`config.mk`:
```
export PLATFORM = asap7
export DESIGN_NAME = inst_prefetch_queue_flat
export DESIGN_NICKNAME = d
export VERILOG_FILES = /design/src/rtl/inst_prefetch_queue_if.sv /design/src/rtl/inst_prefetch_queue.sv /design/src/flat_wrapper.sv
export SDC_FILE = /design/constraint.sdc
export NUM_CORES = 1
export LEC_CHECK = 0
export BUFFER_PORTS_ARGS = -buffer_cell BUFx2_ASAP7_75t_R
export CORE_MARGIN = 1.2
export CORE_UTILIZATION = 45
export CORNER = TC
export CTS_CLUSTER_DIAMETER = 30
export DETAILED_ROUTE_END_ITERATION = 10
export PLACE_DENSITY = 0.7
export SLEW_MARGIN = 30
export SYNTH_ARGS = -nofsm -noshare
export SYNTH_HDL_FRONTEND = slang
export SYNTH_SLANG_ARGS = --single-unit
```
`constraint.sdc`:
```
# times in ps, capacitances in fF
create_clock -name iClk -period 710 [get_ports iClk]
set_input_delay 213 -clock iClk [delete_from_list [all_inputs] [get_ports iClk]]
set_output_delay 213 -clock iClk [all_outputs]
set_load 5 [all_outputs]
```
`src/rtl/inst_prefetch_queue_if.sv`:
```
// Byte-interface bundle between the prefetch queue, the BIU fetch port and the decoder.
// The slave side is the queue itself; the master side is its environment.
interface inst_prefetch_queue_if #(parameter int DEPTH = 6);
  logic                 iFlush;
  logic [19:0]          iFlushAddr;
  logic                 oFetchReq;
  logic [19:0]          oFetchAddr;
  logic                 iFetchAck;
  logic [15:0]          iFetchData;
  logic [8*DEPTH-1:0]   oWindow;
  logic [2:0]           oCount;
  logic [19:0]          oHeadAddr;
  logic                 iPop;
  logic [2:0]           iPopCnt;

  modport slave (
    input  iFlush, iFlushAddr, iFetchAck, iFetchData, iPop, iPopCnt,
    output oFetchReq, oFetchAddr, oWindow, oCount, oHeadAddr
  );
  modport master (
    output iFlush, iFlushAddr, iFetchAck, iFetchData, iPop, iPopCnt,
    input  oFetchReq, oFetchAddr, oWindow, oCount, oHeadAddr
  );
endinterface

```
`src/rtl/inst_prefetch_queue.sv`:
```
// 8086-style byte prefetch queue: fetches 16-bit words from the BIU and
// presents the oldest bytes to the decoder, retiring them on pop.

// One byte slot of the queue: next value is the byte shifted in from
// position IDX+popEff, overridden by freshly fetched bytes landing here.
module ipqSlot #(
  parameter int DEPTH = 6,
  parameter int IDX   = 0
) (
  input  logic                  iClk,
  input  logic                  iRst_n,
  input  logic                  iFlush,
  input  logic [DEPTH-1:0][7:0] iWin,
  input  logic [2:0]            iPopEff,
  input  logic [2:0]            iBase,
  input  logic                  iXfer,
  input  logic                  iOdd,
  input  logic [15:0]           iData,
  output logic [7:0]            oByte
);
  localparam logic [3:0] POS = 4'(IDX);

  logic [7:0] nxt;

  always_comb begin
    nxt = '0;
    for (int s = 0; s < DEPTH; s++)
      if (4'(s) == POS + {1'b0, iPopEff}) nxt = iWin[s];
    if (iXfer) begin
      if ({1'b0, iBase} == POS)
        nxt = iOdd ? iData[15:8] : iData[7:0];
      else if (!iOdd && ({1'b0, iBase} + 4'd1) == POS)
        nxt = iData[15:8];
    end
  end

  always_ff @(posedge iClk or negedge iRst_n) begin
    if (!iRst_n)     oByte <= '0;
    else if (iFlush) oByte <= '0;
    else             oByte <= nxt;
  end
endmodule

module inst_prefetch_queue #(
  parameter int          DEPTH      = 6,
  parameter logic [19:0] RESET_ADDR = 20'hFFFF0
) (
  input  logic                  iClk,
  input  logic                  iRst_n,
  inst_prefetch_queue_if.slave  pq
);
  logic [DEPTH-1:0][7:0] win;
  logic [2:0]            count, popEff, base, appended, countNext;
  logic [19:0]           head, fetchAddr;
  logic                  req, xfer;

  // Pop is applied first; new bytes land right behind the survivors.
  always_comb begin
    xfer     = req & pq.iFetchAck;
    popEff   = '0;
    if (pq.iPop) popEff = (pq.iPopCnt < count) ? pq.iPopCnt : count;
    base      = count - popEff;
    appended  = xfer ? (fetchAddr[0] ? 3'd1 : 3'd2) : 3'd0;
    countNext = base + appended;
  end

  for (genvar i = 0; i < DEPTH; i++) begin : gSlot
    ipqSlot #(.DEPTH(DEPTH), .IDX(i)) uSlot (
      .iClk    (iClk),
      .iRst_n  (iRst_n),
      .iFlush  (pq.iFlush),
      .iWin    (win),
      .iPopEff (popEff),
      .iBase   (base),
      .iXfer   (xfer),
      .iOdd    (fetchAddr[0]),
      .iData   (pq.iFetchData),
      .oByte   (win[i])
    );
  end

  // Request only with room for a full word and never back-to-back, so at
  // most one fetch is in flight and the queue cannot overflow.
  always_ff @(posedge iClk or negedge iRst_n) begin
    if (!iRst_n) begin
      count     <= '0;
      head      <= RESET_ADDR;
      fetchAddr <= RESET_ADDR;
      req       <= 1'b0;
    end else if (pq.iFlush) begin
      count     <= '0;
      head      <= pq.iFlushAddr;
      fetchAddr <= pq.iFlushAddr;
      req       <= 1'b1;
    end else begin
      count <= countNext;
      head  <= head + {17'd0, popEff};
      if (xfer) fetchAddr <= fetchAddr + (fetchAddr[0] ? 20'd1 : 20'd2);
      req   <= !xfer && (countNext <= 3'(DEPTH - 2));
    end
  end

  assign pq.oWindow    = win;
  assign pq.oCount     = count;
  assign pq.oHeadAddr  = head;
  assign pq.oFetchAddr = fetchAddr;
  assign pq.oFetchReq  = req;
endmodule

```
`src/flat_wrapper.sv`:
```
// flat-port wrapper written by rule: the top's interface ports become plain ports
module inst_prefetch_queue_flat 
#(
  parameter int          DEPTH      = 6,
  parameter logic [19:0] RESET_ADDR = 20'hFFFF0
)
  (iClk, iRst_n, pq_iFlush, pq_iFlushAddr, pq_iFetchAck, pq_iFetchData, pq_iPop, pq_iPopCnt, pq_oFetchReq, pq_oFetchAddr, pq_oWindow, pq_oCount, pq_oHeadAddr);
  inst_prefetch_queue_if #(.DEPTH(DEPTH)) pq_i ();
  input  logic iClk;
  input  logic iRst_n;
  input wire logic [$bits(pq_i.iFlush)-1:0] pq_iFlush;
  input wire logic [$bits(pq_i.iFlushAddr)-1:0] pq_iFlushAddr;
  input wire logic [$bits(pq_i.iFetchAck)-1:0] pq_iFetchAck;
  input wire logic [$bits(pq_i.iFetchData)-1:0] pq_iFetchData;
  input wire logic [$bits(pq_i.iPop)-1:0] pq_iPop;
  input wire logic [$bits(pq_i.iPopCnt)-1:0] pq_iPopCnt;
  output wire logic [$bits(pq_i.oFetchReq)-1:0] pq_oFetchReq;
  output wire logic [$bits(pq_i.oFetchAddr)-1:0] pq_oFetchAddr;
  output wire logic [$bits(pq_i.oWindow)-1:0] pq_oWindow;
  output wire logic [$bits(pq_i.oCount)-1:0] pq_oCount;
  output wire logic [$bits(pq_i.oHeadAddr)-1:0] pq_oHeadAddr;
  assign pq_i.iFlush = pq_iFlush;
  assign pq_i.iFlushAddr = pq_iFlushAddr;
  assign pq_i.iFetchAck = pq_iFetchAck;
  assign pq_i.iFetchData = pq_iFetchData;
  assign pq_i.iPop = pq_iPop;
  assign pq_i.iPopCnt = pq_iPopCnt;
  assign pq_oFetchReq = pq_i.oFetchReq;
  assign pq_oFetchAddr = pq_i.oFetchAddr;
  assign pq_oWindow = pq_i.oWindow;
  assign pq_oCount = pq_i.oCount;
  assign pq_oHeadAddr = pq_i.oHeadAddr;
  inst_prefetch_queue #(.DEPTH(DEPTH), .RESET_ADDR(RESET_ADDR)) u_core (.iClk(iClk), .iRst_n(iRst_n), .pq(pq_i));
endmodule
```
`asap7_excerpts/config.mk`:
```
# Some lines of asap7/config.mk
# A value set with ?= is a default, which the design's own settings replace.
export DONT_USE_CELLS          = *x1p*_ASAP7* *xp*_ASAP7*
export DONT_USE_CELLS          += SDF* ICG*
export PLACE_DENSITY ?= 0.60
export MIN_ROUTING_LAYER       ?= M2
export MIN_CLK_ROUTING_LAYER   ?= M4
export MAX_ROUTING_LAYER       ?= M7
```
`asap7_excerpts/tech.lef`:
```
# Some lines of asap7/lef/asap7_tech_1x_201209.lef
LAYER M1
  TYPE ROUTING ;
  DIRECTION VERTICAL ;
  PITCH 0.036 ;
  WIDTH 0.018 ;
END M1
LAYER M2
  TYPE ROUTING ;
  DIRECTION HORIZONTAL ;
  WIDTH 0.018 ;
  PITCH 0.045 0.036 ;
END M2
LAYER M3
  TYPE ROUTING ;
  DIRECTION VERTICAL ;
  PITCH 0.036 ;
  WIDTH 0.018 ;
END M3
LAYER M4
  TYPE ROUTING ;
  DIRECTION HORIZONTAL ;
  PITCH 0.048 ;
  WIDTH 0.024 ;
END M4
LAYER M5
  TYPE ROUTING ;
  DIRECTION VERTICAL ;
  PITCH 0.048 ;
  WIDTH 0.024 ;
END M5
LAYER M6
  TYPE ROUTING ;
  DIRECTION HORIZONTAL ;
  PITCH 0.064 ;
  WIDTH 0.032 ;
END M6
LAYER M7
  TYPE ROUTING ;
  DIRECTION VERTICAL ;
  PITCH 0.064 ;
  WIDTH 0.032 ;
  TYPE ROUTING ;
  DIRECTION VERTICAL ;
END M7
# Some lines of asap7/lef/asap7sc7p5t_28_R_1x_220121a.lef
SITE asap7sc7p5t
  CLASS CORE ;
  SIZE 0.054 BY 0.270 ;
END asap7sc7p5t
```
`asap7_excerpts/setRC.tcl`:
```
# Some lines of asap7/setRC.tcl
# kohm/um and fF/um, for estimates until the routed wires are extracted.
set_layer_rc -layer M2 -resistance 4.62311E-02 -capacitance 1.84542E-01
set_layer_rc -layer M3 -resistance 3.63251E-02 -capacitance 1.53955E-01
set_layer_rc -layer M4 -resistance 2.03083E-02 -capacitance 1.89434E-01
set_layer_rc -layer M5 -resistance 1.93005E-02 -capacitance 1.71593E-01
set_layer_rc -layer M6 -resistance 1.18619E-02 -capacitance 1.76146E-01
set_layer_rc -layer M7 -resistance 1.25311E-02 -capacitance 1.47030E-01
set_wire_rc -signal -resistance 3.23151E-02 -capacitance 1.73323E-01
set_wire_rc -clock -resistance 5.13971E-02 -capacitance 1.44549E-01
```
`asap7_excerpts/cells.lib`:
```
/* Excerpt of the cell library that the flow read, with its values unchanged. It holds, for a
   selection of cell families, the type with the most total area after synthesis (run 1). Some cells
   of the worst setup path after layout (run 1) are included. Some of that path's arcs have their
   delay table, with only the index points near the path's slews and loads. Where several tables fit
   an arc's edges, the slowest sets its delay; tables that set no delay on this path are left out.
   Further tables are examples, with their first few index points only. All files have the units and
   conditions of the first. Other cells, attributes and tables are omitted. */
/* asap7/lib/NLDM/asap7sc7p5t_AO_RVT_TT_nldm_211120.lib.gz */
library (asap7sc7p5t_AO_RVT_TT_nldm_211120) {
  delay_model : table_lookup;
  capacitive_load_unit (1,ff);
  leakage_power_unit : "1pW";
  time_unit : "1ps";
  voltage_unit : "1V";
  nom_temperature : 25;
  nom_voltage : 0.7;
  operating_conditions (PVT_0P7V_25C) {
    process : 1;
    temperature : 25;
    voltage : 0.7;
  }
  lu_table_template (delay_template_7x7_x1) {
    variable_1 : input_net_transition;
    variable_2 : total_output_net_capacitance;
  }
  cell (AO21x1_ASAP7_75t_R) {
    area : 0.08748;
    leakage_power () {
      value : 121.333;
    }
    pin (Y) {
      direction : output;
      function : "(A1 * A2) + (B)";
    }
    pin (A1) {
      direction : input;
      capacitance : 0.556025;
    }
    pin (A2) {
      direction : input;
      capacitance : 0.57002;
    }
    pin (B) {
      direction : input;
      capacitance : 0.570737;
    }
  }
  cell (AO221x2_ASAP7_75t_R) {
    area : 0.16038;
    pin (Y) {
      direction : output;
      function : "(A1 * A2) + (B1 * B2) + (C)";
      timing () {
        related_pin : "C";
        timing_sense : positive_unate;
        timing_type : combinational;
        when : "(A1 * !A2 * !B1 * !B2)";
        cell_rise (delay_template_7x7_x1) {
          index_1 ("10, 20, 40");
          index_2 ("1.44, 2.88");
          values ( \
            "22.423, 25.9632", \
            "25.9611, 29.4752", \
            "32.2918, 35.8479" \
          );
        }
      }
    }
    pin (A1) {
      direction : input;
      capacitance : 0.47135;
    }
    pin (A2) {
      direction : input;
      capacitance : 0.437134;
    }
    pin (B1) {
      direction : input;
      capacitance : 0.517559;
    }
    pin (B2) {
      direction : input;
      capacitance : 0.484716;
    }
    pin (C) {
      direction : input;
      capacitance : 0.481283;
    }
  }
}
/* asap7/lib/NLDM/asap7sc7p5t_INVBUF_RVT_TT_nldm_220122.lib.gz */
library (asap7sc7p5t_INVBUF_RVT_TT_nldm_211120) {
  lu_table_template (delay_template_7x7_x1) {
    variable_1 : input_net_transition;
    variable_2 : total_output_net_capacitance;
  }
  cell (BUFx2_ASAP7_75t_R) {
    area : 0.0729;
    pin (Y) {
      direction : output;
      function : "A";
      timing () {
        related_pin : "A";
        timing_sense : positive_unate;
        timing_type : combinational;
        cell_fall (delay_template_7x7_x1) {
          index_1 ("5, 10");
          index_2 ("2.88, 5.76, 11.52");
          values ( \
            "21.5177, 26.7805, 36.4587", \
            "23.2247, 28.4881, 38.1668" \
          );
        }
      }
    }
    pin (A) {
      direction : input;
      capacitance : 0.534279;
    }
  }
}
/* asap7/lib/NLDM/asap7sc7p5t_SEQ_RVT_TT_nldm_220123.lib */
library (asap7sc7p5t_SEQ_RVT_TT_nldm_220123) {
  power_lut_template (passive_power_template_7x1) {
    variable_1 : input_transition_time;
  }
  cell (DFFASRHQNx1_ASAP7_75t_R) {
    area : 0.37908;
    leakage_power () {
      value : 288.555;
    }
    pin (QN) {
      direction : output;
      function : "IQN";
    }
    pin (CLK) {
      direction : input;
      capacitance : 0.462899;
      internal_power () {
        when : "(!D * !RESETN * !SETN * !QN)";
        rise_power (passive_power_template_7x1) {
          index_1 ("5, 10");
          values ( \
            "0.267014, 0.264108" \
          );
        }
      }
    }
    pin (D) {
      direction : input;
      capacitance : 0.561679;
    }
    pin (RESETN) {
      direction : input;
      capacitance : 0.73979;
    }
    pin (SETN) {
      direction : input;
      capacitance : 1.07945;
    }
    ff (IQN,IQNN) {
      clear : "!SETN";
      clocked_on : "CLK";
      next_state : "!D";
      preset : "!RESETN";
    }
  }
}
/* asap7/lib/NLDM/asap7sc7p5t_SIMPLE_RVT_TT_nldm_211120.lib.gz */
library (asap7sc7p5t_SIMPLE_RVT_TT_nldm_211120) {
  lu_table_template (delay_template_7x7_x1) {
    variable_1 : input_net_transition;
    variable_2 : total_output_net_capacitance;
  }
  cell (AND2x2_ASAP7_75t_R) {
    area : 0.08748;
    leakage_power () {
      value : 149.786;
    }
    pin (Y) {
      direction : output;
      function : "(A * B)";
      timing () {
        related_pin : "B";
        timing_sense : positive_unate;
        timing_type : combinational;
        cell_fall (delay_template_7x7_x1) {
          index_1 ("10, 20, 40");
          index_2 ("1.44, 2.88");
          values ( \
            "20.6979, 23.8095", \
            "24.3725, 27.4639", \
            "30.8326, 34.0313" \
          );
        }
      }
    }
    pin (A) {
      direction : input;
      capacitance : 0.483326;
    }
    pin (B) {
      direction : input;
      capacitance : 0.526322;
    }
  }
  cell (NAND2x1_ASAP7_75t_R) {
    area : 0.08748;
    pin (Y) {
      direction : output;
      function : "(!A) + (!B)";
      timing () {
        related_pin : "B";
        timing_sense : negative_unate;
        timing_type : combinational;
        cell_rise (delay_template_7x7_x1) {
          index_1 ("20, 40, 80");
          index_2 ("2.88, 5.76");
          values ( \
            "22.6515, 34.1504", \
            "29.8862, 41.8162", \
            "40.686, 55.8825" \
          );
        }
      }
    }
    pin (A) {
      direction : input;
      capacitance : 0.990183;
    }
    pin (B) {
      direction : input;
      capacitance : 0.990331;
    }
  }
  cell (NOR3x1_ASAP7_75t_R) {
    area : 0.16038;
    pin (Y) {
      direction : output;
      function : "(!A * !B * !C)";
      timing () {
        related_pin : "B";
        timing_sense : negative_unate;
        timing_type : combinational;
        cell_fall (delay_template_7x7_x1) {
          index_1 ("40, 80");
          index_2 ("0.72, 1.44, 2.88");
          values ( \
            "20.5131, 23.8804, 29.8955", \
            "27.4374, 32.2377, 39.9332" \
          );
        }
      }
    }
    pin (A) {
      direction : input;
      capacitance : 1.31584;
    }
    pin (B) {
      direction : input;
      capacitance : 1.27821;
    }
    pin (C) {
      direction : input;
      capacitance : 1.2352;
    }
  }
  cell (XNOR2x2_ASAP7_75t_R) {
    area : 0.16038;
    leakage_power () {
      value : 236.537;
    }
    pin (Y) {
      direction : output;
      function : "(A * B) + (!A * !B)";
    }
    pin (A) {
      direction : input;
      capacitance : 0.972655;
    }
    pin (B) {
      direction : input;
      capacitance : 0.940348;
    }
  }
}
```
* After elaboration in Yosys (flattened, before gate mapping)
Index checks and enable logic that the tools add are counted.
** Cells by class
- Add/sub/neg operators :: 10
- Order comparisons :: 2
- Equality and inequality tests :: 40
- Muxes and demuxes :: 71
- Bitwise gates (word level) :: 1
- Reductions and logical operators :: 18
** Operator list (count)
- 8-bit two-way mux :: 61
- 20-bit two-way mux :: 3
- 2-bit by 4-bit == test with 1-bit output (first input constant) :: 10
- 3-bit by 4-bit == test with 1-bit output (first input constant) :: 10
- 4-bit logical NOT :: 7
- 20-bit adder :: 1
- 20-bit by 3-bit adder with 20-bit output :: 1
- 1-bit by 4-bit == test with 1-bit output (first input constant) :: 5
- 3-bit two-way mux :: 4
- 2-bit by 3-bit adder with 4-bit output (first input constant) :: 2
- 3-bit by 3-bit adder with 4-bit output (first input constant) :: 2
- 4-bit by 2-bit == test with 1-bit output (second input constant) :: 2
- 4-bit by 3-bit == test with 1-bit output (second input constant) :: 2
- 1-bit logical AND :: 7
- 2-bit by 3-bit == test with 1-bit output (first input constant) :: 2
- 3-bit by 2-bit == test with 1-bit output (second input constant) :: 2
- 3-bit == test (first input constant) :: 2
- 3-bit == test (second input constant) :: 2
- 1-bit by 3-bit adder with 4-bit output (first input constant) :: 1
- 3-bit by 1-bit adder with 4-bit output (second input constant) :: 1
- 4-bit by 1-bit == test with 1-bit output (second input constant) :: 1
- 2-bit two-way mux :: 2
- 3-bit adder :: 1
- 1-bit by 3-bit == test with 1-bit output (first input constant) :: 1
- other kinds (9) :: 10
** Storage, ports and cells
- Register bits after elaboration :: 92
- Logic and storage cells :: 152

* Longest topological paths before layout
Gate-level depths: netlist (run 1).
- Depth in word-level cells :: 15
- Depth in mapped cells :: 17

* Modules after synthesis
From an unflattened synthesis (run 1), not the netlist that was laid out.
** Unflattened totals
- Cells, all modules :: 974
- Area, all modules :: 117.602 sq um
** Modules (own cells, without submodules)
- inst_prefetch_queue :: instances 1, cells each 304, area an instance 41.640 sq um, seq. area each 16.680 sq um
- ipqSlot at u_core.gSlot[0].uSlot :: instances 1, cells each 135, area an instance 14.988 sq um, seq. area each 3.033 sq um
- ipqSlot at u_core.gSlot[1].uSlot :: instances 1, cells each 129, area an instance 14.507 sq um, seq. area each 3.033 sq um
- ipqSlot at u_core.gSlot[3].uSlot :: instances 1, cells each 128, area an instance 13.720 sq um, seq. area each 3.033 sq um
- ipqSlot at u_core.gSlot[2].uSlot :: instances 1, cells each 109, area an instance 12.320 sq um, seq. area each 3.033 sq um
- ipqSlot at u_core.gSlot[4].uSlot :: instances 1, cells each 92, area an instance 10.833 sq um, seq. area each 3.033 sq um
- ipqSlot at u_core.gSlot[5].uSlot :: instances 1, cells each 77, area an instance 9.594 sq um, seq. area each 3.033 sq um

* Least setup slack after synthesis (run 1)
OpenSTA, ideal clock, no wires.
- Path type :: input to register
- Start :: in pq_iPopCnt[1]
- End :: reg u_core.gSlot[4].uSlot.oByte[1]
- Arrival :: 688.2 ps
- Setup slack :: 1.2 ps
- Stages on the path :: 14
- Path buffers :: 3
- Cells stage by stage :: BUFx3 > OA211x2 > AO21x2 > NOR3x1 > BUFx2 > AND2x2 > FAx1 > OA31x2 > OA211x2 > BUFx2 > NAND2x1 > OR2x2 > OA211x2 > AO221x2
** Between the ends
- Cells in the longest elaborated chain, start to end :: 15
** Ends and longest elaborated chain
- start, declared :: line flat_wrapper.sv:16 : input wire logic [$bits(pq_i.iPopCnt)-1:0] pq_iPopCnt;
- 3-bit less-than comparator :: line inst_prefetch_queue.sv:61 : if (pq.iPop) popEff = (pq.iPopCnt < count) ? pq.iPopCnt : count;
- 3-bit two-way mux * (2 in a row) :: line inst_prefetch_queue.sv:61
- 3-bit by 3-bit adder with 4-bit output :: line inst_prefetch_queue.sv:28 : if (4'(s) == POS + {1'b0, iPopEff}) nxt = iWin[s];
- 4-bit logical NOT :: line inst_prefetch_queue.sv:28
- 8-bit two-way mux (6 in a row) :: line inst_prefetch_queue.sv:28
- 8-bit two-way mux :: line inst_prefetch_queue.sv:32 : else if (!iOdd && ({1'b0, iBase} + 4'd1) == POS)
- 8-bit two-way mux :: line inst_prefetch_queue.sv:30 : if ({1'b0, iBase} == POS)
- 8-bit two-way mux * :: line inst_prefetch_queue.sv:29 : if (iXfer) begin
- 8-bit two-way mux * :: line inst_prefetch_queue.sv:39 : else if (iFlush) oByte <= '0;
- end signal, assigned :: line inst_prefetch_queue.sv:40 : else oByte <= nxt;
- end, declared :: line inst_prefetch_queue.sv:19 : output logic [7:0] oByte
Every way passes the cells marked *; elsewhere a longest branch is shown, timed or not.
A chain may end at the register's enable or synchronous reset.

* Worst setup path after layout (run 1)
- Start :: in pq_iPopCnt[2]
- End :: reg u_core.gSlot[4].uSlot.oByte[3]
The elaborated chain is that of the path after synthesis.

* The excerpt's cells in the synthesized netlist (run 1)
** Cells by type
- DFFASRHQNx1 :: count 92, area 34.875 sq um
- AO21x1 :: count 122, area 10.673 sq um
- XNOR2x2 :: count 32, area 5.132 sq um
- AND2x2 :: count 57, area 4.986 sq um
- NAND2x1 :: count 33, area 2.887 sq um
- BUFx2 :: count 35, area 2.552 sq um
- AO221x2 :: count 3, area 0.481 sq um
- NOR3x1 :: count 1, area 0.160 sq um
- types not in the excerpt (39) :: count 451, area 45.388 sq um
- total :: count 826, area 107.134 sq um

* Slew, load and delay along the final worst setup path (run 1)
With extracted wires. A load is pins plus wire; the timer also models wire resistance, so a delay can differ from the table's value at that load.
** Start of the path
- Path type :: input to register
- Arrival at the input port :: 213.0 ps
** Arc by arc
- BUFx2 :: arc A -> Y, edge in and out fall -> fall, wire delay to the input 0.0 ps, slew at the input 0.1 ps, fanout 10, load capacitance 7.89 fF, cell delay 28.0 ps, arrival at the output 241.1 ps
- AND2x2 :: arc A -> Y, edge in and out fall -> fall, wire delay to the input 0.8 ps, slew at the input 33.0 ps, fanout 3, load capacitance 2.59 fF, cell delay 32.2 ps, arrival at the output 274.1 ps
- AOI211x1 :: arc C -> Y, edge in and out fall -> rise, wire delay to the input 0.1 ps, slew at the input 16.6 ps, fanout 4, load capacitance 3.54 fF, cell delay 31.9 ps, arrival at the output 306.1 ps
- NOR3x1 :: arc B -> Y, edge in and out rise -> fall, wire delay to the input 0.2 ps, slew at the input 55.2 ps, fanout 2, load capacitance 1.25 fF, cell delay 26.0 ps, arrival at the output 332.3 ps
- AND2x2 :: arc B -> Y, edge in and out fall -> fall, wire delay to the input 0.1 ps, slew at the input 24.7 ps, fanout 1, load capacitance 1.77 fF, cell delay 26.6 ps, arrival at the output 358.9 ps
- FAx1 :: arc CI -> SN, edge in and out fall -> fall, wire delay to the input 0.1 ps, slew at the input 13.6 ps, fanout 4, load capacitance 2.74 fF, cell delay 77.1 ps, arrival at the output 436.1 ps
- OA31x2 :: arc B1 -> Y, edge in and out fall -> fall, wire delay to the input 0.2 ps, slew at the input 86.3 ps, fanout 3, load capacitance 2.37 fF, cell delay 55.6 ps, arrival at the output 492.0 ps
- OA211x2 :: arc B -> Y, edge in and out fall -> fall, wire delay to the input 0.2 ps, slew at the input 19.3 ps, fanout 10, load capacitance 7.89 fF, cell delay 53.6 ps, arrival at the output 545.7 ps
- NAND2x1 :: arc B -> Y, edge in and out fall -> rise, wire delay to the input 0.5 ps, slew at the input 39.1 ps, fanout 8, load capacitance 5.14 fF, cell delay 38.6 ps, arrival at the output 584.9 ps
- OR2x2 :: arc B -> Y, edge in and out rise -> rise, wire delay to the input 0.7 ps, slew at the input 63.7 ps, fanout 1, load capacitance 0.47 fF, cell delay 30.7 ps, arrival at the output 616.2 ps
- OA211x2 :: arc B -> Y, edge in and out rise -> rise, wire delay to the input 0.0 ps, slew at the input 8.9 ps, fanout 1, load capacitance 0.53 fF, cell delay 25.3 ps, arrival at the output 641.5 ps
- AO221x2 :: arc C -> Y, edge in and out rise -> rise, wire delay to the input 0.0 ps, slew at the input 11.0 ps, fanout 1, load capacitance 0.63 fF, cell delay 20.8 ps, arrival at the output 662.3 ps
** At the end point
- Arrival :: 662.3 ps
- Data required time :: 759.4 ps
- Setup slack :: 97.0 ps

==> results of run 1 <==
[power breakdown]
| part | internal (mW) | total (mW) | switching, mW |
|---|---|---|---|
| clock network | 0.0348 | 0.0939 | 0.0591 |
| logic | 0.127 | 0.303 | 0.176 |
| registers | 0.138 | 0.168 | 0.0302 |
| total | 0.299 | 0.565 | 0.266 |
[final cells by class]
type	count	area, um^2	share of cell area
clock buffer	11	1.20	0.00970
tie	92	4.02	0.0326
timing repair buffer	151	11.8	0.0960
clock inverter	5	0.729	0.00591
sequential	92	34.9	0.283
tap	112	3.27	0.0265
inverter	108	4.74	0.0384
multi-input combinational	569	62.6	0.508
[cell families (layout without fill, tap and decap cells)]
logic type	after synthesis	after routing
flops	92	92
other cells	1	92
simple gates	218	218
fa+ha+maj	2	2
buf+inv	164	275
compound gates	312	312
xor+xnor	37	37
[through the flow]
step	std cells	setup WS, ps	hold slack, ps
after floorplan	917	1.24	74.1
after global placement	1120	41.4	77.9
after detailed placement	1122	31.6	78.6
after CTS	1138	103	77.7
after global routing	1140	81.3	79.5
final	1140	97.0	78.4
[sequential cells by signal, summed over array words and instances (netlist names)]
signal	cells
u_core.pq.oCount	3
u_core.pq.oFetchAddr	20
u_core.pq.oHeadAddr	20
u_core.gSlot.uSlot.oByte	48
u_core.pq.oFetchReq	1
[worst paths after layout]
kind                                                       end  cells past startpoint  slack (ps)
worst min register to register          u_core.pq.oHeadAddr[8]                      2          78
worst max register to register  u_core.gSlot[4].uSlot.oByte[3]                     11         139
max in group asynchronous              u_core.pq.oHeadAddr[12]                      3         462
worst max-delay path            u_core.gSlot[4].uSlot.oByte[3]                     12          97
min in group asynchronous               u_core.pq.oHeadAddr[7]                      1         139
worst min-delay path                    u_core.pq.oHeadAddr[8]                      2          78
[cell usage after synthesis, types with 12 or more instances]
library cell	n	area [um^2]
AND2x2	57	4.99
OA222x2	24	4.20
INVx1	107	4.68
OAI22x1	27	3.94
AO21x1	122	10.7
NAND2x1	33	2.89
OA21x2	36	3.67
AO32x1	36	4.20
DFFASRHQNx1	92	34.9
AOI211x1	13	2.27
OAI21x1	17	1.98
OA211x2	12	1.40
BUFx2	35	2.55
XNOR2x2	32	5.13
AND3x1	23	2.01
OR4x1	16	1.63
OR2x2	20	1.75
BUFx3	16	1.40
OR3x1	42	3.67
[cells in the final DEF (no fill, tap or decap), types with 32 or more instances in the layout]
| cell type | instances |
|---|---|
| INVx1 | 107 |
| BUFx2 | 135 |
| XNOR2x2 | 32 |
| AO32x1 | 36 |
| NAND2x1 | 33 |
| OR3x1 | 42 |
| OA21x2 | 36 |
| AO21x1 | 122 |
| TIEHIx1 | 92 |
| DFFASRHQNx1 | 92 |
| AND2x2 | 57 |
[routing by layer]
metal | GRT usage | routed length (um) | vias to the layer above
M5 | 0.0213 | 68 | 2
M6 | 0 | 0 | 0
M4 | 0.0268 | 378 | 94
M2 | 0.275 | 1120 | 4995
M7 | 0 | 0 | -
M1 | - | - | 3269
M3 | 0.202 | 1340 | 819
[critical path, stage by stage]
cell and delay, ps:
BUFx2 28, AND2x2 32, AOI211x1 32, NOR3x1 26
AND2x2 27, FAx1 77, OA31x2 56, OA211x2 54
NAND2x1 39, OR2x2 31, OA211x2 25, AO221x2 21
==> impl_metrics.csv, run 1 <==
group,metric,value,unit
yosys,syn_area_per_cell,0.130,um^2
global_route,grt_use_total,0.107,
drt,wl,2900,um
drt,antenna_left,0,
drt,via_count,9179,
cts,cts_buffers,9,
setup_path,regToRegStartpoint,"u_core.pq.oCount[2]",
timing,tns,0,ps
global_route,grt_pass1_wl,4400,um
setup_path,crit_fanout,10,
global_route,first_global_vias,7903,
timing,drv_slew,0,
drt,viasPerCell,8.05,
drt,wl_per_cell,2.55,um
cts,clkTransAtPathRegs,29,ps
timing,timing.slew.headroom,0.529,
cts,root_buffer,"BUFx4",
global_route,grt_max_degree,59,
yosys,synth_comb_area_leader,"compound AO/OA/AOI/OAI gates",
yosys,ys_types,47,
setup_path,end_kind,"flop",
cts,cts_sinks,92,
setup_path,critical_path_arrival,662,ps
yosys,ys_ff_latch,92,
setup_path,crit_path_start,"pq_iPopCnt[2]",
timing,worst_pin_slew,151,ps
outcome,status,"finished, final reports clean",
drt,drtIter0Drc,345,
cells_and_area,drive_gt1_frac,0.357,
cells_and_area,finalInstanceArea,123,um^2
power,total_power,565,uW
cells_and_area,nets,1068,
floorplan,rows,56,
timing,fin_skew,5.21,ps
run,maxCapViolCount,0,
yosys,async_flop_share,1.00,
place,place_congestion,0.592,
yosys,synth_compound_area_frac,0.339,
cells_and_area,num-fill-cells,1320,
place,dpl.hpwl,2140,um
power,leakage,92.6,nW
yosys,synth_flop_cell,"DFFASRHQNx1",
floorplan,die_area,318,um^2
yosys,netlist_instances,826,
cts,cts_tree,"built",
setup_path,start_kind,"input pin",
yosys,syn-cell-area,107,um^2
yosys,synth_seq_area_share,0.326,
cells_and_area,final_util,0.532,
yosys,synth_adder_area_share,0.00313,
power,powerDensity,4590,nW/um^2
hold_path,hp-class,"flop to flop",
cts,cts_resized,0,
cts,clk_latency,68,ps
setup_path,worst-setup-path-type,"input pin to flop",
floorplan,ios,136,
setup_path,cp.required,759,ps
place,place_area,121,um^2
drt,dr.pass1.iters,4,
timing,fin_crit_sh,0.863,
timing,min_period,613,ps
cts,cts_hold_buf,0,
place,portBuffers,135,
hold_path,min-delay-start,"u_core.pq.oHeadAddr[8]",
floorplan,die_x,17.8,um
timing,setup_viol,0,
yosys,synth-simple-area-share,0.186,
cts,h-tree-depth,3,
yosys,yosys_warnings,1,
floorplan,start_util,0.462,
cts,cts_buffer_depth,2,
timing,rsz0062_at_grt,"no",
timing,timing.final.hold_violations,0,
yosys,yosys.area_share.xor_xnor,0.0561,
floorplan,fp.coreArea,232,um^2
cells_and_area,diodes,0,
floorplan,die_h,17.8,um
global_route,grt_overflow,0,
timing,fmax,1.63,GHz
power,ir_worst_vdd,1.30,mV
cells_and_area,synthToLayoutAreaGrowth,15.1,%
drt,drc,0,
cts,cts_setup_buffers,0,
Note: power is estimated with default switching activity, not from simulation.
==> run 2, diff against run 1 <==
--- a/config.mk
+++ b/config.mk
@@ -5,13 +5,14 @@
 export SDC_FILE = /design/constraint.sdc
 export NUM_CORES = 1
 export LEC_CHECK = 0
+export ABC_AREA = 1
 export BUFFER_PORTS_ARGS = -buffer_cell BUFx2_ASAP7_75t_R
 export CORE_MARGIN = 1.2
 export CORE_UTILIZATION = 45
 export CORNER = TC
 export CTS_CLUSTER_DIAMETER = 30
 export DETAILED_ROUTE_END_ITERATION = 10
-export PLACE_DENSITY = 0.7
+export PLACE_DENSITY = 0.69
 export SLEW_MARGIN = 30
 export SYNTH_ARGS = -nofsm -noshare
 export SYNTH_HDL_FRONTEND = slang
==> run 2 against run 1 <==
  * Sequential share of layout area shrank 1.8 points
  * Setup slack better by 15 ps
  * Via count grew 3.8%
  * Sequential power increased by 11%
  * Utilization fell by 0.52 points
  * Count of clock-buffer cells in the layout shrank 1
  * Die area increased by 7.0%
  * Area after synthesis rose by 8.1%
  * Hold slack got worse by 20 ps
  * Final area increased by 6.9%
==> impl_metrics.csv, run 2 <==
group,metric,value,unit
cells_and_area,synthToLayoutAreaGrowth,13.8,%
yosys,ys_types,39,
drt,antenna_left,0,
outcome,status,"finished, final reports clean",
floorplan,die_x,18.4,um
cells_and_area,largest_reg_flops,48,
yosys,yosysMostFrequentCell,"INVx1",
drt,drc,0,
drt,viasPerCell,7.58,
power,total_power,805,uW
cells_and_area,regMostFlops,"u_core.gSlot.uSlot.oByte",
place,place_congestion,0.574,
global_route,grt_max_degree,53,
yosys,ys_top_cells_by_area,"DFFASRHQNx1 (30%), AOI22x1 (7.8%), OAI21x1 (7.8%), AO21x1 (6.9%), NOR2x1 (6.8%)",
yosys,synth_flop_cell,"DFFASRHQNx1",
cts,clk_latency,69,ps
drt,drtIter0Drc,201,
yosys,ys_ff_latch,92,
timing,setup_viol,0,
setup_path,path_cells,"BUFx2, NAND2x1, NAND2x1, INVx2, AOI21x1, NAND2x2, AND2x2, FAx1, INVx1, NOR2x1, OAI21x1, NOR2x1, BUFx6f, NOR2x1, NOR2x1, OAI22x1",
power,ir_worst_vdd,3.12,mV
timing,min_period,598,ps
place,dpl.hpwl,2200,um
cells_and_area,fin_cells,1257,
place,dp_cells,1241,
power,leakage,97.8,nW
timing,fin_crit_sh,0.843,
timing,worst_pin_slew,200,ps
cts,cts_hold_buf,0,
yosys,synth_seq_area_share,0.301,
global_route,first_global_vias,8674,
floorplan,fp.coreArea,250,um^2
cts,cts_sinks,92,
place,portBuffers,135,
timing,drv_slew,0,
yosys,yosys_warnings,1,
cells_and_area,drive_gt1_frac,0.234,
cells_and_area,nets,1181,
setup_path,ff2ff_path_depth,15,
cts,cts_buffer_depth,2,
cts,clkTransAtPathRegs,28,ps
floorplan,rows,58,
cts,h-tree-depth,3,
floorplan,die_area,340,um^2
yosys,synth_top_area_cell,"DFFASRHQNx1",
floorplan,start_util,0.463,
cells_and_area,diodes,0,
yosys,async_flop_share,1.00,
cells_and_area,finalInstanceArea,132,um^2
cells_and_area,layout_commonest_cell,"BUFx2",
cts,cts_setup_buffers,0,
global_route,grt_overflow,0,
cells_and_area,mostFrequentLayoutCells,"BUFx2 (135), INVx1 (128), AO21x1 (92), DFFASRHQNx1 (92), TIEHIx1 (92)",
cts,root_buffer,"BUFx4",
drt,wl,3100,um
cells_and_area,num-fill-cells,1450,
yosys,synth_top_area_share,0.301,
run,maxCapViolCount,0,
global_route,grt_pass1_wl,4750,um
place,place_area,130,um^2
timing,fin_skew,5.47,ps
global_route,grt_use_total,0.109,
setup_path,critPathSlowestCell,"FAx1",
floorplan,die_h,18.4,um
drt,via_count,9528,
cts,cts_tree,"built",
setup_path,end_kind,"flop",
timing,timing.slew.headroom,0.375,
setup_path,critical_path_arrival,644,ps
setup_path,critPathMostFrequentCell,"NOR2x1",
setup_path,cp.required,756,ps
timing,tns,0,ps
floorplan,ios,136,
setup_path,critPathMaxStageDelay,59,ps
setup_path,crit_fanout,8,
timing,hold_ws,58.7,ps
setup_path,worst-setup-path-type,"input pin to flop",
hold_path,hp-class,"flop to flop",
setup_path,start_kind,"input pin",
yosys,yosys-top-cells-count,"INVx1 (129), AO21x1 (92), DFFASRHQNx1 (92)",
drt,dr.pass1.iters,3,
cts,cts_resized,0,
power,powerDensity,6110,nW/um^2
timing,timing.final.hold_violations,0,
drt,wl_per_cell,2.46,um
timing,fmax,1.67,GHz
yosys,netlist_instances,932,
yosys,syn-cell-area,116,um^2
timing,rsz0062_at_grt,"no",
hold_path,worstHoldPathCells,1,
yosys,syn_area_per_cell,0.124,um^2
cts,cts_buffers,9,
-- run 2: changes by cell type after synthesis, sizes merged, moves of 30 or more --
cell,delta
AO21,-31
AOI22,+60
NAND2,+50
AO32,-38
OAI21,+60
XNOR2,-37
INV,+30
NOR2,+83
AOI21,+56
-- run 2: cell type report --
cell class / instances / area, um^2 / share of cell area
Multi-Input combinational cell: 649 / 69.6 / 0.528
Sequential cell: 92 / 34.9 / 0.265
Timing Repair Buffer: 154 / 11.6 / 0.0883
Tap cell: 116 / 3.38 / 0.0257
Clock inverter: 6 / 0.977 / 0.00741
Inverter: 138 / 6.24 / 0.0474
Clock buffer: 10 / 0.991 / 0.00753
Tie cell: 92 / 4.02 / 0.0305
-- run 2: worst max-delay path: cells and delay by family --
family | cells | cell delay [ps]
AO/OA/AOI/OAI | 3 | 54
adder cells (fa/ha/maj) | 1 | 59
buffers and inverters | 4 | 104
AND/OR/NAND/NOR | 8 | 209
-- run 2: final timing paths --
kind | startpoint | endpoint | slack (ps)
min in group asynchronous | iRst_n | u_core.pq.oHeadAddr[1] | 158
max in group asynchronous | iRst_n | u_core.gSlot[2].uSlot.oByte[3] | 398
worst max-delay path | pq_iPopCnt[1] | u_core.gSlot[4].uSlot.oByte[6] | 112
worst min register to register | u_core.pq.oFetchAddr[8] | u_core.pq.oFetchAddr[8] | 59
worst min-delay path | u_core.pq.oFetchAddr[8] | u_core.pq.oFetchAddr[8] | 59
worst max register to register | u_core.pq.oCount[1] | u_core.gSlot[4].uSlot.oByte[6] | 169
-- run 2: logic make-up (layout without fill, tap and decap cells) --
group	Yosys count	count (layout)	synth area share
other	1	92	0.000378
adder cells (fa/ha/maj)	1	1	0.00176
buffers and inverters	190	308	0.0973
AO/OA/AOI/OAI	342	342	0.343
AND/OR/NAND/NOR	294	294	0.239
flip-flops	92	92	0.301
XOR/XNOR	12	12	0.0166
-- run 2: through the flow --
step,setup WS [ps],utilization
after floorplan,81.2,-
after global placement,55.1,0.518
after detailed placement,46.2,0.518
after CTS,120,0.526
after global routing,98.7,0.526
final,112,0.526
-- run 2: where the power goes --
group | switching [mW] | internal [mW]
clock network | 0.0612 | 0.0293
registers | 0.0240 | 0.163
logic | 0.353 | 0.175
total | 0.438 | 0.366
-- run 2: layer usage --
metal | GRT usage | part of all wire | vias to the layer above | wire [um]
M3 | 0.235 | 0.52 | 700 | 1600
M7 | 0 | 0 | - | 0
M1 | - | - | 3454 | -
M6 | 0 | 0 | 0 | 0
M5 | 0.0222 | 0.023 | 0 | 72
M2 | 0.244 | 0.34 | 5295 | 1070
M4 | 0.0284 | 0.12 | 79 | 357
